### config.mk
export PLATFORM = ihp-sg13g2
export DESIGN_NAME = cpu_io_bridge
export DESIGN_NICKNAME = d
export VERILOG_FILES = /design/src/rtl/cpu_io_bridge.sv
export SDC_FILE = /design/constraint.sdc
export NUM_CORES = 1
export LEC_CHECK = 0
export BUFFER_PORTS_ARGS = -buffer_cell sg13g2_buf_4
export CAP_MARGIN = 10
export CORE_MARGIN = 20
export CORE_UTILIZATION = 57
export CTS_CLUSTER_DIAMETER = 80
export DETAILED_ROUTE_END_ITERATION = 16
export PLACE_DENSITY = 0.82
export SKIP_CTS_REPAIR_TIMING = 1
export SLEW_MARGIN = 20
export SYNTH_ARGS = -nofsm -noshare
export SYNTH_HDL_FRONTEND = slang
export SYNTH_SLANG_ARGS = --single-unit
### constraint.sdc
create_clock -name clk -period 1.5 [get_ports clk]
set_input_delay 0.075 -clock clk [delete_from_list [all_inputs] [get_ports clk]]
set_output_delay 0.075 -clock clk [all_outputs]
set_load 0.01 [all_outputs]
### src/rtl/cpu_io_bridge.sv
// cpu_io_bridge: synchronises and deglitches Z80 I/O strobes, queues accesses in order
// and drains them one at a time through a held REQ/ACK port; read data lands on bus_dout.
module cpu_io_bridge #(
    parameter int unsigned ADDR_WIDTH = 2,
    parameter int unsigned DATA_WIDTH = 8,
    parameter int unsigned FILTER_LEN = 3,
    parameter int unsigned FIFO_DEPTH = 4
) (
    input  logic                          clk,
    input  logic                          reset,
    input  logic                          csr_n,
    input  logic                          csw_n,
    input  logic [ADDR_WIDTH-1:0]         port_addr,
    input  logic [DATA_WIDTH-1:0]         bus_din,
    output logic [DATA_WIDTH-1:0]         bus_dout,
    output logic                          req,
    output logic                          wrt,
    output logic [ADDR_WIDTH-1:0]         adr,
    output logic [DATA_WIDTH-1:0]         dbo,
    input  logic                          ack,
    input  logic [DATA_WIDTH-1:0]         dbi,
    output logic [$clog2(FIFO_DEPTH):0]   fifo_level,
    output logic                          overflow,
    output logic                          proto_err
);

    localparam int unsigned PW = $clog2(FIFO_DEPTH);
    localparam int unsigned CW = $clog2(FILTER_LEN + 1);
    localparam int unsigned EW = 1 + ADDR_WIDTH + DATA_WIDTH;

    typedef enum logic {IDLE = 1'b0, ISSUE = 1'b1} state_e;

    // Strobe conditioning, bit 0 = read strobe, bit 1 = write strobe
    logic [1:0]         raw;
    logic [1:0]         sync1_q, sync2_q, filt_q, filt_d, prev_q, armed_q, fall;
    logic [1:0][CW-1:0] cnt_q, cnt_d;
    logic [1:0]         settle_q;

    assign raw = {csw_n, csr_n};

    always_comb begin
        filt_d = filt_q;
        cnt_d  = '0;
        for (int unsigned i = 0; i < 2; i++) begin
            if (sync2_q[i] != filt_q[i]) begin
                if (cnt_q[i] == CW'(FILTER_LEN - 1)) filt_d[i] = sync2_q[i];
                else                                  cnt_d[i] = cnt_q[i] + CW'(1);
            end
        end
    end

    // Arming waits until the synchroniser holds real samples, so a strobe
    // already low at reset release must go high before it can make an access.
    always_ff @(posedge clk or posedge reset) begin
        if (reset) begin
            sync1_q  <= '1;
            sync2_q  <= '1;
            filt_q   <= '1;
            prev_q   <= '1;
            cnt_q    <= '0;
            settle_q <= '0;
            armed_q  <= '0;
        end else begin
            sync1_q  <= raw;
            sync2_q  <= sync1_q;
            filt_q   <= filt_d;
            prev_q   <= filt_q;
            cnt_q    <= cnt_d;
            settle_q <= {settle_q[0], 1'b1};
            armed_q  <= armed_q | ({2{settle_q[1]}} & sync2_q & filt_q);
        end
    end

    assign fall = armed_q & prev_q & ~filt_q;

    logic          push_req, push_wr, pop, full, empty, push_ok;
    logic [EW-1:0] push_entry, head;
    logic [EW-1:0] mem_q [FIFO_DEPTH];
    logic [PW:0]   wptr_q, rptr_q;

    assign push_req   = fall[0] ^ fall[1];
    assign push_wr    = fall[1];
    assign push_entry = {push_wr, port_addr, bus_din & {DATA_WIDTH{push_wr}}};
    assign empty      = (wptr_q == rptr_q);
    assign full       = (wptr_q[PW] != rptr_q[PW]) && (wptr_q[PW-1:0] == rptr_q[PW-1:0]);
    assign push_ok    = push_req && (!full || pop);
    assign head       = mem_q[rptr_q[PW-1:0]];

    always_ff @(posedge clk) begin
        if (push_ok) mem_q[wptr_q[PW-1:0]] <= push_entry;
    end

    state_e state_q, state_d;
    logic   wrt_q, overflow_q, proto_err_q;
    logic [ADDR_WIDTH-1:0] adr_q;
    logic [DATA_WIDTH-1:0] dbo_q, bus_dout_q;

    always_comb begin
        state_d = state_q;
        pop     = 1'b0;
        req     = 1'b0;
        case (state_q)
            IDLE: begin
                if (!empty) begin
                    pop     = 1'b1;
                    state_d = ISSUE;
                end
            end
            ISSUE: begin
                req = 1'b1;
                if (ack) state_d = IDLE;
            end
            default: state_d = IDLE;
        endcase
    end

    always_ff @(posedge clk or posedge reset) begin
        if (reset) begin
            state_q     <= IDLE;
            wptr_q      <= '0;
            rptr_q      <= '0;
            wrt_q       <= 1'b0;
            adr_q       <= '0;
            dbo_q       <= '0;
            bus_dout_q  <= '0;
            overflow_q  <= 1'b0;
            proto_err_q <= 1'b0;
        end else begin
            state_q <= state_d;
            if (push_ok) wptr_q <= wptr_q + 1'b1;
            if (pop) begin
                rptr_q <= rptr_q + 1'b1;
                {wrt_q, adr_q, dbo_q} <= head;
            end
            if (state_q == ISSUE && ack && !wrt_q) bus_dout_q <= dbi;
            if (push_req && full && !pop) overflow_q <= 1'b1;
            if (&fall) proto_err_q <= 1'b1;
        end
    end

    assign wrt        = wrt_q;
    assign adr        = adr_q;
    assign dbo        = dbo_q;
    assign bus_dout   = bus_dout_q;
    assign fifo_level = wptr_q - rptr_q;
    assign overflow   = overflow_q;
    assign proto_err  = proto_err_q;

endmodule

; Yosys cells after proc, flatten, opt, wreduce, memory -nomap -nowiden
; Memory sizes are Yosys's and may differ from the RTL's. A register that Yosys moved wholly into a read port is not among the register bits.
; Index checks and enable logic that the tools add are counted.
[word_totals]
in_bits = 23
reg_bits = 33
mem_bits_rw = 44
n_memories = 1
[op_classes]
add_sub_neg = 5
bitwise_logic = 9
n_reduce_logical = 13
mux = 11
eq_ne = 7
[memory_table]
columns = memory, depth, width, read_ports, rd_ports_with_merged_regs, write_ports, line
row1 = mem_q, 4, 11, 1, 1, 1, 78  ; logic [EW-1:0] mem_q [FIFO_DEPTH];
[ops]
columns = cell, count
row1 = AND 2 bit, 4
row2 = AND 8 bit, 1
row3 = 2-to-1 mux 2 bit, 4
row4 = "adder 3 x 1 -> 3 bit, second input constant", 2
row5 = logical AND 1 bit, 6
row6 = 2-to-1 mux 1 bit, 6
row7 = AND reduction 2 bit, 3
row8 = "adder 2 x 1 -> 2 bit, second input constant", 2
row9 = "equality test 2 bit, second input constant", 2
row10 = equality test 3 bit, 1
row11 = logical NOT 1 bit, 3
row12 = != test 1 bit, 3
row13 = subtractor 3 bit, 1
row14 = equality test 2 bit, 1
row15 = inverter 2 bit, 1
row16 = OR 2 bit, 1
row17 = one-hot mux 1 bit (2 select lines), 1
row18 = logical OR 1 bit, 1
row19 = inverter 1 bit, 1
row20 = XOR 1 bit, 1

; Longest topological paths before layout
; Gate-level depths: netlist (run 1).
[depth]
word_depth = 7
mapped_depth = 6
ltp_nobuf = 4

; Worst setup path before layout (run 1)
; Ideal clock, no wire load.
[synth_timing]
path_type = reg-to-reg
from = reg filt_q[1]
to = mem mem_q[3][1] (netlist bit)
path_buffers = 1
required_ns = 1.382
setup_time_ns = 0.118
arrival_ns = 1.107
setup_slack_ns = 0.275
stages_incl_launch_ff = 6
path_cell_list = dfrbpq_1 nand3b_1 xor2_1 nand4_1 buf_8 mux2_1
[synth_between]
elab_chain_len = 6
word_cells_on_any_way = 7
classes_between = mux: 2 / bitwise: 4 / reduce/logical: 1
[synth_rtl]
columns = item, line
row1 = start: declaration, 35  ; logic [1:0] sync1_q, sync2_q, filt_q, filt_d, prev_q, armed_q, fall;
row2 = start signal: assignment, 66  ; filt_q <= filt_d;
row3 = inverter 2 bit *, 74  ; assign fall = armed_q & prev_q & ~filt_q;
row4 = AND 2 bit *, 74
row5 = XOR 1 bit, 81  ; assign push_req = fall[0] ^ fall[1];
row6 = logical AND 1 bit, 86  ; assign push_ok = push_req && (!full || pop);
row7 = 2-to-1 mux 1 bit, 90  ; if (push_ok) mem_q[wptr_q[PW-1:0]] <= push_entry;
row8 = 2-to-1 mux 1 bit (not written as such), 90
row9 = end: declaration, 78
; Every way passes the cells marked *; elsewhere a longest branch is shown, timed or not.

; Final worst setup path (run 1)
[layout_timing]
from = reg wptr_q[2]
to = mem mem_q[3][3] (netlist bit)
[layout_between]
elab_chain_len = 7
word_cells_on_any_way = 10
classes_between = eq/ne: 2 / mux: 4 / reduce/logical: 4
[layout_rtl]
columns = item, line
row1 = start: declaration, 79  ; logic [PW:0] wptr_q, rptr_q;
row2 = start signal: assignment, 130  ; if (push_ok) wptr_q <= wptr_q + 1'b1;
row3 = equality test 3 bit / != test 1 bit (equally long branches), "84, 85"
row4 = 2-to-1 mux 1 bit / logical AND 1 bit (equally long branches), "104, 85"
row5 = 2-to-1 mux 1 bit / logical NOT 1 bit (equally long branches), "102, 86"
row6 = logical OR 1 bit *, 86
row7 = logical AND 1 bit *, 86
row8 = 2-to-1 mux 1 bit *, 90
row9 = 2-to-1 mux 1 bit (not written as such) *, 90
; Marks and branches as above.

==> impl_metrics.json, run 1 <==
{
  "max_slew_margin_pct": 82.9,
  "crit_type": "reg -> reg",
  "timing.hold.ws_ps": 39.8,
  "power_density_mw_per_mm2": 1060,
  "dr.first_iter.drc_count": 102,
  "antenna_found_initial": 0,
  "drc": 0,
  "setup_viol": 0,
  "vias": 2216,
  "syn_area_per_cell_um2": 27.6,
  "synth_top_area_cell": "dfrbpq_1",
  "ant_nets": 0,
  "cp.required_ps": 1720,
  "whs_path_depth": 3,
  "slowest_stage": "buf_1",
  "worst-path-stages": 7,
  "die_x_um": 149,
  "clock_sinks": 88,
  "synth_cell_types": 21,
  "hold_viol_final": 0,
  "coreArea_mm2": 0.0115,
  "yosysSeqAreaShare_pct": 63.9,
  "tightest_slew_ps": 428,
  "pin_count": 48,
  "start_kind": "flop",
  "p_leak_nw": 254,
  "cts.clk_slew.worst_paths_ps": 40,
  "clockBufferDepth": 2,
  "hold_class": "in -> reg",
  "drt-wirelength-per-cell_um": 26.4,
  "hpwl_um": 7950,
  "status": "finished, violations left",
  "synth_top_area_share_pct": 63.9,
  "critical_path.max_fanout": 7,
  "fin_setup_tns_ps": 0,
  "synth_warnings": 1,
  "layout-drive-gt1-share_pct": 18.3,
  "n_fill_cell": 439,
  "clock_latency_ps": 340,
  "drv_fanout": 1,
  "taps": 0,
  "portBuffers": 47,
  "area_delta_synth_final_pct": 27.0,
  "syn_area_mm2": 0.00674,
  "slew_viol_final": 0,
  "cap_viol_max_count": 0,
  "violations": "max-fanout violations",
  "viasPerCell": 5.55,
  "r2r_slack_ps": 90,
  "cts_tree": "done",
  "diodes": 0,
  "fp-row-count": 28,
  "ys_seq_elements": 88,
  "syn_inst": 244,
  "finalCritPeriodShare_pct": 94.2,
  "path_cells": "xor2_1 > nand4_1 > buf_2 > buf_1 > nand4_1 > buf_1 > mux2_1",
  "die_h_um": 149,
  "grt_first_pass_wirelength_um": 16400,
  "fmax_ghz": 0.707,
  "crit_family": "buffers and inverters",
  "grt_max_degree": 17,
  "synthTopCellsByArea": "dfrbpq_1 64%, mux2_1 17%, mux4_1 6.2%, xnor2_1 2.6%, and2_1 1.2%",
  "rsz0062_at_grt": "no",
  "initial_utilization_pct": 58.7,
  "clock_skew_ps": 2.82,
  "cts_root_buffer": "buf_4",
  "grt_pass1_vias": 2403,
  "place_congestion": 0.471,
  "ir_drop_mv": 18.4,
  "overflow": 0,
  "track_usage_pct": 6.77,
  "endpoint_kind": "flop",
  "cpPeakStageDelay_ps": 230,
  "die_area_mm2": 0.0221,
  "min_period_ps": 1410,
  "finalNetCount": 416,
  "worst_ep_arrival_time_ps": 1630,
  "drt-total-wl_um": 10500,
  "htreeDepth": 4,
  "critPathBufInv": 3,
  "rr_worst_depth": 7,
  "dr.pass1.iters": 4,
  "cts_buffers": 17
}
==> per-layer routing <==
layer	track usage, %	vias up	wire length [um]
Metal1	-	1209	-
Metal2	18.8	982	6210
Metal3	9.34	25	4130
Metal4	0.127	0	200
Metal5	0	-	0
==> power breakdown <==
part | total [mW] | switching [mW] | internal (mW)
combinational | 2.98 | 1.14 | 1.85
sequential | 4.74 | 0.324 | 4.42
clock | 1.39 | 0.574 | 0.820
==> tightest hold or removal path, delay by kind of cell <==
| kind | cells | cell delay [ps] |
|---|---|---|
| buffers and inverters | 1 | 60 |
| AND/OR/NAND/NOR | 1 | 90 |
| multiplexers | 1 | 120 |
==> area by class of cell <==
cell class	instances	area, um^2	share of cell area (%)
flip-flops and latches	88	4310	50.3
multi-input cells	132	2210	25.8
repair buffers	97	1220	14.2
clock buffers	17	392	4.58
tie cells	45	327	3.81
inverters	12	65.3	0.763
clock inverters	8	43.5	0.508
==> final timing paths <==
kind / startpoint / endpoint
min reg2reg: sync1_q[0]$_DFF_PP1_ / sync2_q[0]$_DFF_PP1_
max reg2reg: wptr_q[2]$_DFFE_PP0P_ / mem_q[3][3]$_DFFE_PP_
min: bus_din[3] / mem_q[2][3]$_DFFE_PP_
min in group asynchronous: reset / cnt_q[1]$_DFF_PP0_
max in group asynchronous: reset / dbo[6]$_DFFE_PP0P_
max: wptr_q[2]$_DFFE_PP0P_ / mem_q[3][3]$_DFFE_PP_
==> Yosys cell counts (all sizes together) <==
| master | n |
|---|---|
| nor3 | 6 |
| nand2 | 2 |
| nand3b | 4 |
| xnor2 | 12 |
| tiehi | 1 |
| nand4 | 6 |
| nand3 | 2 |
| mux2 | 65 |
| and2 | 9 |
| dfrbpq | 88 |
| mux4 | 11 |
| inv | 12 |
| and3 | 1 |
| buf | 11 |
| nand2b | 5 |
| o21ai | 3 |
| nor2b | 2 |
| xor2 | 2 |
| or2 | 2 |
==> cell families after synthesis <==
family                    count (synthesis)  synth area share (%)
muxes                                    76                  23.7
and+or+nand+nor                          39                  5.62
other                                     1                 0.108
buffers and inverters                    23                  3.20
AOI/OAI and AO/OA                         3                 0.404
DFF                                      88                  63.9
xor gates and xnor gates                 14                  3.01
==> placed cells by master (no fill, tap or decap), types with 4 or more instances in the layout <==
master,instances
and2_1,9
buf_1,29
buf_2,4
buf_4,50
buf_8,18
dfrbpq_1,88
dlygate4sd3_1,13
inv_1,20
mux2_1,65
mux4_1,11
nand2b_1,5
nand3b_1,4
nand4_1,6
nor3_1,6
tiehi,45
xnor2_1,12
==> flip-flops by register name (all words and copies together) (netlist names) <==
signal / cells
state_q: 1
wptr_q: 3
wrt: 1
mem_q: 44
prev_q: 2
overflow: 1
rptr_q: 3
proto_err: 1
settle_q: 2
cnt_q: 4
filt_q: 2
dbo: 8
bus_dout: 8
armed_q: 2
adr: 2
sync1_q: 2
sync2_q: 2
==> metrics by stage <==
step	total power [mW]	util (%)	instances	worst slack [ps]	cell area [um^2]
global placement	7.64	68.6	357	137	7880
CTS	9.14	72.4	382	43.7	8310
global route	9.52	74.6	399	11.0	8560
floorplan	6.71	-	288	275	7060
finish	9.12	74.6	399	86.3	8560
detailed placement	7.73	68.6	357	60.6	7880
(Power assumes the default switching activity.)
==> run 2, diff against run 1 <==
--- a/config.mk
+++ b/config.mk
@@ -12,6 +12,7 @@
 export CTS_CLUSTER_DIAMETER = 80
 export DETAILED_ROUTE_END_ITERATION = 16
 export PLACE_DENSITY = 0.82
+export REMOVE_ABC_BUFFERS = 1
 export SKIP_CTS_REPAIR_TIMING = 1
 export SLEW_MARGIN = 20
 export SYNTH_ARGS = -nofsm -noshare
==> run 2 against run 1 <==
Effect of this change: the flow still finishes with violations (max-fanout violations); sequential share of layout area increased by 0.88 points; wire length down 4.8%; count of clock-buffer cells in the layout unchanged; cell count decreased by 3.5%; worst setup slack gained 10 ps; via count down 2.8%; critical endpoint is now mem_q[0][4]$_DFFE_PP_; highest routed layer is now Metal5.
==> impl_metrics.json, run 2 (same netlist as run 1, synthesis figures left out) <==
{
  "fmax_ghz": 0.712,
  "critical_path.max_fanout": 6,
  "clock_latency_ps": 340,
  "cts_tree": "done",
  "cts.clk_slew.worst_paths_ps": 30,
  "placedInstanceArea_mm2": 0.00777,
  "portBuffers": 47,
  "dr.pass1.iters": 4,
  "layout-drive-gt1-share_pct": 17.4,
  "final_core_util_pct": 73.3,
  "rsz0062_at_grt": "no",
  "drv_fanout": 1,
  "largest_reg_flops": 44,
  "max_slew_margin_pct": 82.1,
  "cap_viol_max_count": 0,
  "p_leak_nw": 254,
  "grt_max_degree": 17,
  "endpoint_kind": "flop",
  "grt_pass1_vias": 2390,
  "vias": 2154,
  "min_period_ps": 1400,
  "stdcell_count": 385,
  "crit_type": "reg -> reg",
  "grt_first_pass_wirelength_um": 15400,
  "fp-row-count": 28,
  "taps": 0,
  "finalNetCount": 402,
  "power_mw": 8.96,
  "area_delta_synth_final_pct": 24.8,
  "hold_class": "in -> reg",
  "die_x_um": 149,
  "antenna_found_initial": 0,
  "hold_start": "bus_din[1]",
  "drt-wirelength-per-cell_um": 26.1,
  "hold_viol_final": 0,
  "n_fill_cell": 479,
  "coreArea_mm2": 0.0115,
  "violations": "max-fanout violations",
  "timing.hold.ws_ps": 34.5,
  "highest_layer": "Metal5",
  "pin_count": 48,
  "fin_setup_tns_ps": 0,
  "ir_drop_mv": 7.82,
  "postLayoutSetupSlackWorst_ps": 96.4,
  "clock_sinks": 88,
  "power_density_mw_per_mm2": 1060,
  "hpwl_um": 7390,
  "cts_buffers": 17,
  "cp.required_ps": 1720,
  "crit_start": "wptr_q[2]$_DFFE_PP0P_",
  "final_cell_mix": "88 x dfrbpq_1, 65 x mux2_1, 49 x buf_4, 45 x tiehi, 21 x buf_1",
  "ant_nets": 0,
  "drt-total-wl_um": 10000,
  "rr_startpoint": "wptr_q[2]$_DFFE_PP0P_",
  "slew_viol_final": 0,
  "tightest_slew_ps": 449,
  "die_h_um": 149,
  "worst_ep_arrival_time_ps": 1620,
  "initial_utilization_pct": 58.7,
  "placedCellCount": 347,
  "status": "finished, violations left",
  "clock_skew_ps": 3.31,
  "viasPerCell": 5.59,
  "overflow": 0,
  "clockBufferDepth": 2,
  "start_kind": "flop",
  "cts_root_buffer": "buf_4",
  "track_usage_pct": 6.43,
  "setup_viol": 0,
  "drc": 0,
  "dr.first_iter.drc_count": 91,
  "finalCritPeriodShare_pct": 93.6,
  "diodes": 0,
  "final_common_cell": "dfrbpq_1",
  "routed-wl-metal4_um": 70,
  "htreeDepth": 4,
  "route.metal3.wl_um": 4410,
  "place_congestion": 0.482,
  "stdcell_area_mm2": 0.00842,
  "die_area_mm2": 0.0221,
  "wl_metal2_um": 5540,
  "post-place-ws_ps": 114
}
==> run 2: changes by cell type in the layout (fill, tap and decap cells not counted), sizes merged <==
| cell | before | now |
|---|---|---|
| buf | 101 | 87 |
==> run 2: cell type report <==
| cell class | count | area [um^2] | share of cell area (%) |
|---|---|---|---|
| Clock buffer | 17 | 392 | 4.66 |
| Clock inverter | 8 | 43.5 | 0.517 |
| Inverter | 12 | 65.3 | 0.776 |
| Multi-Input combinational cell | 132 | 2210 | 26.2 |
| Sequential cell | 88 | 4310 | 51.2 |
| Tie cell | 45 | 327 | 3.88 |
| Timing Repair Buffer | 83 | 1070 | 12.7 |
==> run 2: power breakdown <==
group / switching (mW) / internal, mW
clock: 0.576 / 0.820
combinational: 1.07 / 1.75
sequential: 0.330 / 4.42
total: 1.97 / 6.99
==> run 2: final timing paths <==
kind                                         end  slack [ps]  cells after the start
setup reg to reg           mem_q[0][4]$_DFFE_PP_         100                      5
max in group asynchronous     dbo[3]$_DFFE_PP0P_        1120                      3
hold / removal             mem_q[2][1]$_DFFE_PP_          30                      3
hold reg to reg             sync2_q[0]$_DFF_PP1_         190                      0
setup / recovery           mem_q[0][4]$_DFFE_PP_         100                      5
min in group asynchronous  proto_err$_DFFE_PP0P_          60                      2
==> run 2: per-layer routing <==
layer   global-route usage [%]  vias to the layer above
Metal1                       -                     1177
Metal5                       0                        -
Metal2                    15.9                      954
Metal3                    10.5                       21
Metal4                       0                        2
==> run 2: critical path, cell delays in order, from the launching register on <==
cell and delay (ps):
dfrbpq_1 200, xor2_1 190, nand4_1 320, nand4_1 140, buf_1 220, mux2_1 210
==> run 3, diff against run 2 <==
--- a/config.mk
+++ b/config.mk
@@ -11,6 +11,7 @@
 export CORE_UTILIZATION = 57
 export CTS_CLUSTER_DIAMETER = 80
 export DETAILED_ROUTE_END_ITERATION = 16
+export MAX_ROUTING_LAYER = Metal4
 export PLACE_DENSITY = 0.82
 export REMOVE_ABC_BUFFERS = 1
 export SKIP_CTS_REPAIR_TIMING = 1
==> run 3 against run 2 <==
Effect of this change: the flow still finishes with violations (max-fanout violations); wire length down 0.67%; sequential power barely moved; critical path depth unchanged; register-to-register slack barely moved; global-route usage is 2.6 points higher; sequential share of layout area did not move; via count shrank 1.5%; cell area unchanged; worst hold slack about the same.
==> impl_metrics.json, run 3 (same netlist as run 1, synthesis figures left out) <==
{
  "critical_path.max_fanout": 6,
  "largest_reg_flops": 44,
  "finalNetCount": 402,
  "cts_tree": "done",
  "clock_sinks": 88,
  "cts_buffers": 17,
  "drt-total-wl_um": 9970,
  "violations": "max-fanout violations",
  "overflow": 0,
  "finalCritPeriodShare_pct": 93.6,
  "clock_skew_ps": 2.68,
  "coreArea_mm2": 0.0115,
  "grt_first_pass_wirelength_um": 15500,
  "fp-row-count": 28,
  "htreeDepth": 4,
  "fmax_ghz": 0.712,
  "start_kind": "flop",
  "cts_root_buffer": "buf_4",
  "stdcell_area_mm2": 0.00842,
  "route.metal3.wl_um": 4390,
  "internal_power_mw": 6.99,
  "final_cell_mix": "88 x dfrbpq_1, 65 x mux2_1, 49 x buf_4, 45 x tiehi, 21 x buf_1",
  "dr.pass1.iters": 4,
  "switching_share_pct": 22.0,
  "slew_viol_final": 0,
  "pin_count": 48,
  "worst_ep_arrival_time_ps": 1620,
  "place_congestion": 0.592,
  "rsz0062_at_grt": "no",
  "placedCellCount": 347,
  "post-place-ws_ps": 114,
  "p_leak_nw": 254,
  "die_h_um": 149,
  "viasPerCell": 5.51,
  "track_usage_pct": 9.00,
  "grt_pass1_vias": 2413,
  "vias": 2121,
  "antenna_found_initial": 0,
  "p_seq_share_pct": 53.0,
  "dr.first_iter.drc_count": 92,
  "hpwl_um": 7390,
  "drc": 0,
  "max_slew_margin_pct": 82.0,
  "ir_drop_mv": 7.80,
  "taps": 0,
  "initial_utilization_pct": 58.7,
  "timing.hold.ws_ps": 34.2,
  "drv_fanout": 1,
  "layout-drive-gt1-share_pct": 17.4,
  "drt-wirelength-per-cell_um": 25.9,
  "routed-wl-metal4_um": 88,
  "clkPwrFrac_pct": 15.6,
  "die_x_um": 149,
  "combPwrFrac_pct": 31.4,
  "endpoint_kind": "flop",
  "diodes": 0,
  "wl_metal2_um": 5490,
  "clock_latency_ps": 340,
  "tightest_slew_ps": 452,
  "n_fill_cell": 479,
  "clockBufferDepth": 2,
  "cts.clk_slew.worst_paths_ps": 30,
  "hold_class": "in -> reg",
  "crit_type": "reg -> reg",
  "fin_setup_tns_ps": 0,
  "portBuffers": 47,
  "min_period_ps": 1400,
  "area_delta_synth_final_pct": 24.8,
  "placedInstanceArea_mm2": 0.00777,
  "setup_viol": 0,
  "die_area_mm2": 0.0221,
  "power_density_mw_per_mm2": 1060,
  "final_common_cell": "dfrbpq_1",
  "grt_max_degree": 17,
  "cp.required_ps": 1720,
  "status": "finished, violations left",
  "postLayoutSetupSlackWorst_ps": 95.4,
  "hold_viol_final": 0,
  "stdcell_count": 385,
  "ant_nets": 0,
  "switching_power_mw": 1.97,
  "cap_viol_max_count": 0
}
==> run 3: path summary, 6_finish.rpt <==
kind                                            start               endpoint  slack, ps  cells past startpoint
worst max-delay path            wptr_q[2]$_DFFE_PP0P_  mem_q[3][4]$_DFFE_PP_        100                      5
worst min-delay path                       bus_din[1]  mem_q[2][1]$_DFFE_PP_         30                      3
worst max register to register  wptr_q[2]$_DFFE_PP0P_  mem_q[3][4]$_DFFE_PP_        100                      5
worst min register to register   sync1_q[0]$_DFF_PP1_   sync2_q[0]$_DFF_PP1_        190                      0
max in group asynchronous                       reset     dbo[3]$_DFFE_PP0P_       1120                      3
min in group asynchronous                       reset  proto_err$_DFFE_PP0P_         60                      2
==> run 3: area by class of cell <==
| cell class | count | area [um^2] | share of cell area, % |
|---|---|---|---|
| Clock buffer | 17 | 392 | 4.66 |
| Clock inverter | 8 | 43.5 | 0.517 |
| Inverter | 12 | 65.3 | 0.776 |
| Multi-Input combinational cell | 132 | 2210 | 26.2 |
| Sequential cell | 88 | 4310 | 51.2 |
| Tie cell | 45 | 327 | 3.88 |
| Timing Repair Buffer | 83 | 1070 | 12.7 |
==> run 3: layer usage <==
layer   part of all wire [%]  vias to the layer above  global-route usage (%)
Metal4                  0.88                        0                       0
Metal1                     -                     1179                       -
Metal2                    55                      923                    16.0
Metal3                    44                       19                    10.5
Metal5                     0                        -                       -
==> run 3: power groups by stage <==
stage / Clock [mW] / Sequential, mW / Combinational [mW]
after CTS: 1.43 / 4.76 / 2.83
after detailed placement: 0 / 4.79 / 2.82
after floorplan: 0 / 4.84 / 1.77
final: 1.40 / 4.75 / 2.81
after global routing: 1.51 / 4.82 / 3.03
after global placement: 0 / 4.77 / 2.77
==> run 3: stage by stage <==
| stage | power (mW) | utilization, % |
|---|---|---|
| floorplan | 6.60 | - |
| global placement | 7.54 | 67.7 |
| detailed placement | 7.61 | 67.7 |
| CTS | 9.02 | 71.4 |
| global route | 9.36 | 73.3 |
| finish | 8.96 | 73.3 |
==> run 3: critical path, cell delays in order, from the launching register on <==
cell and delay [ps]:
dfrbpq_1 200, xor2_1 190, nand4_1 330, nand4_1 140, buf_1 220, mux2_1 210
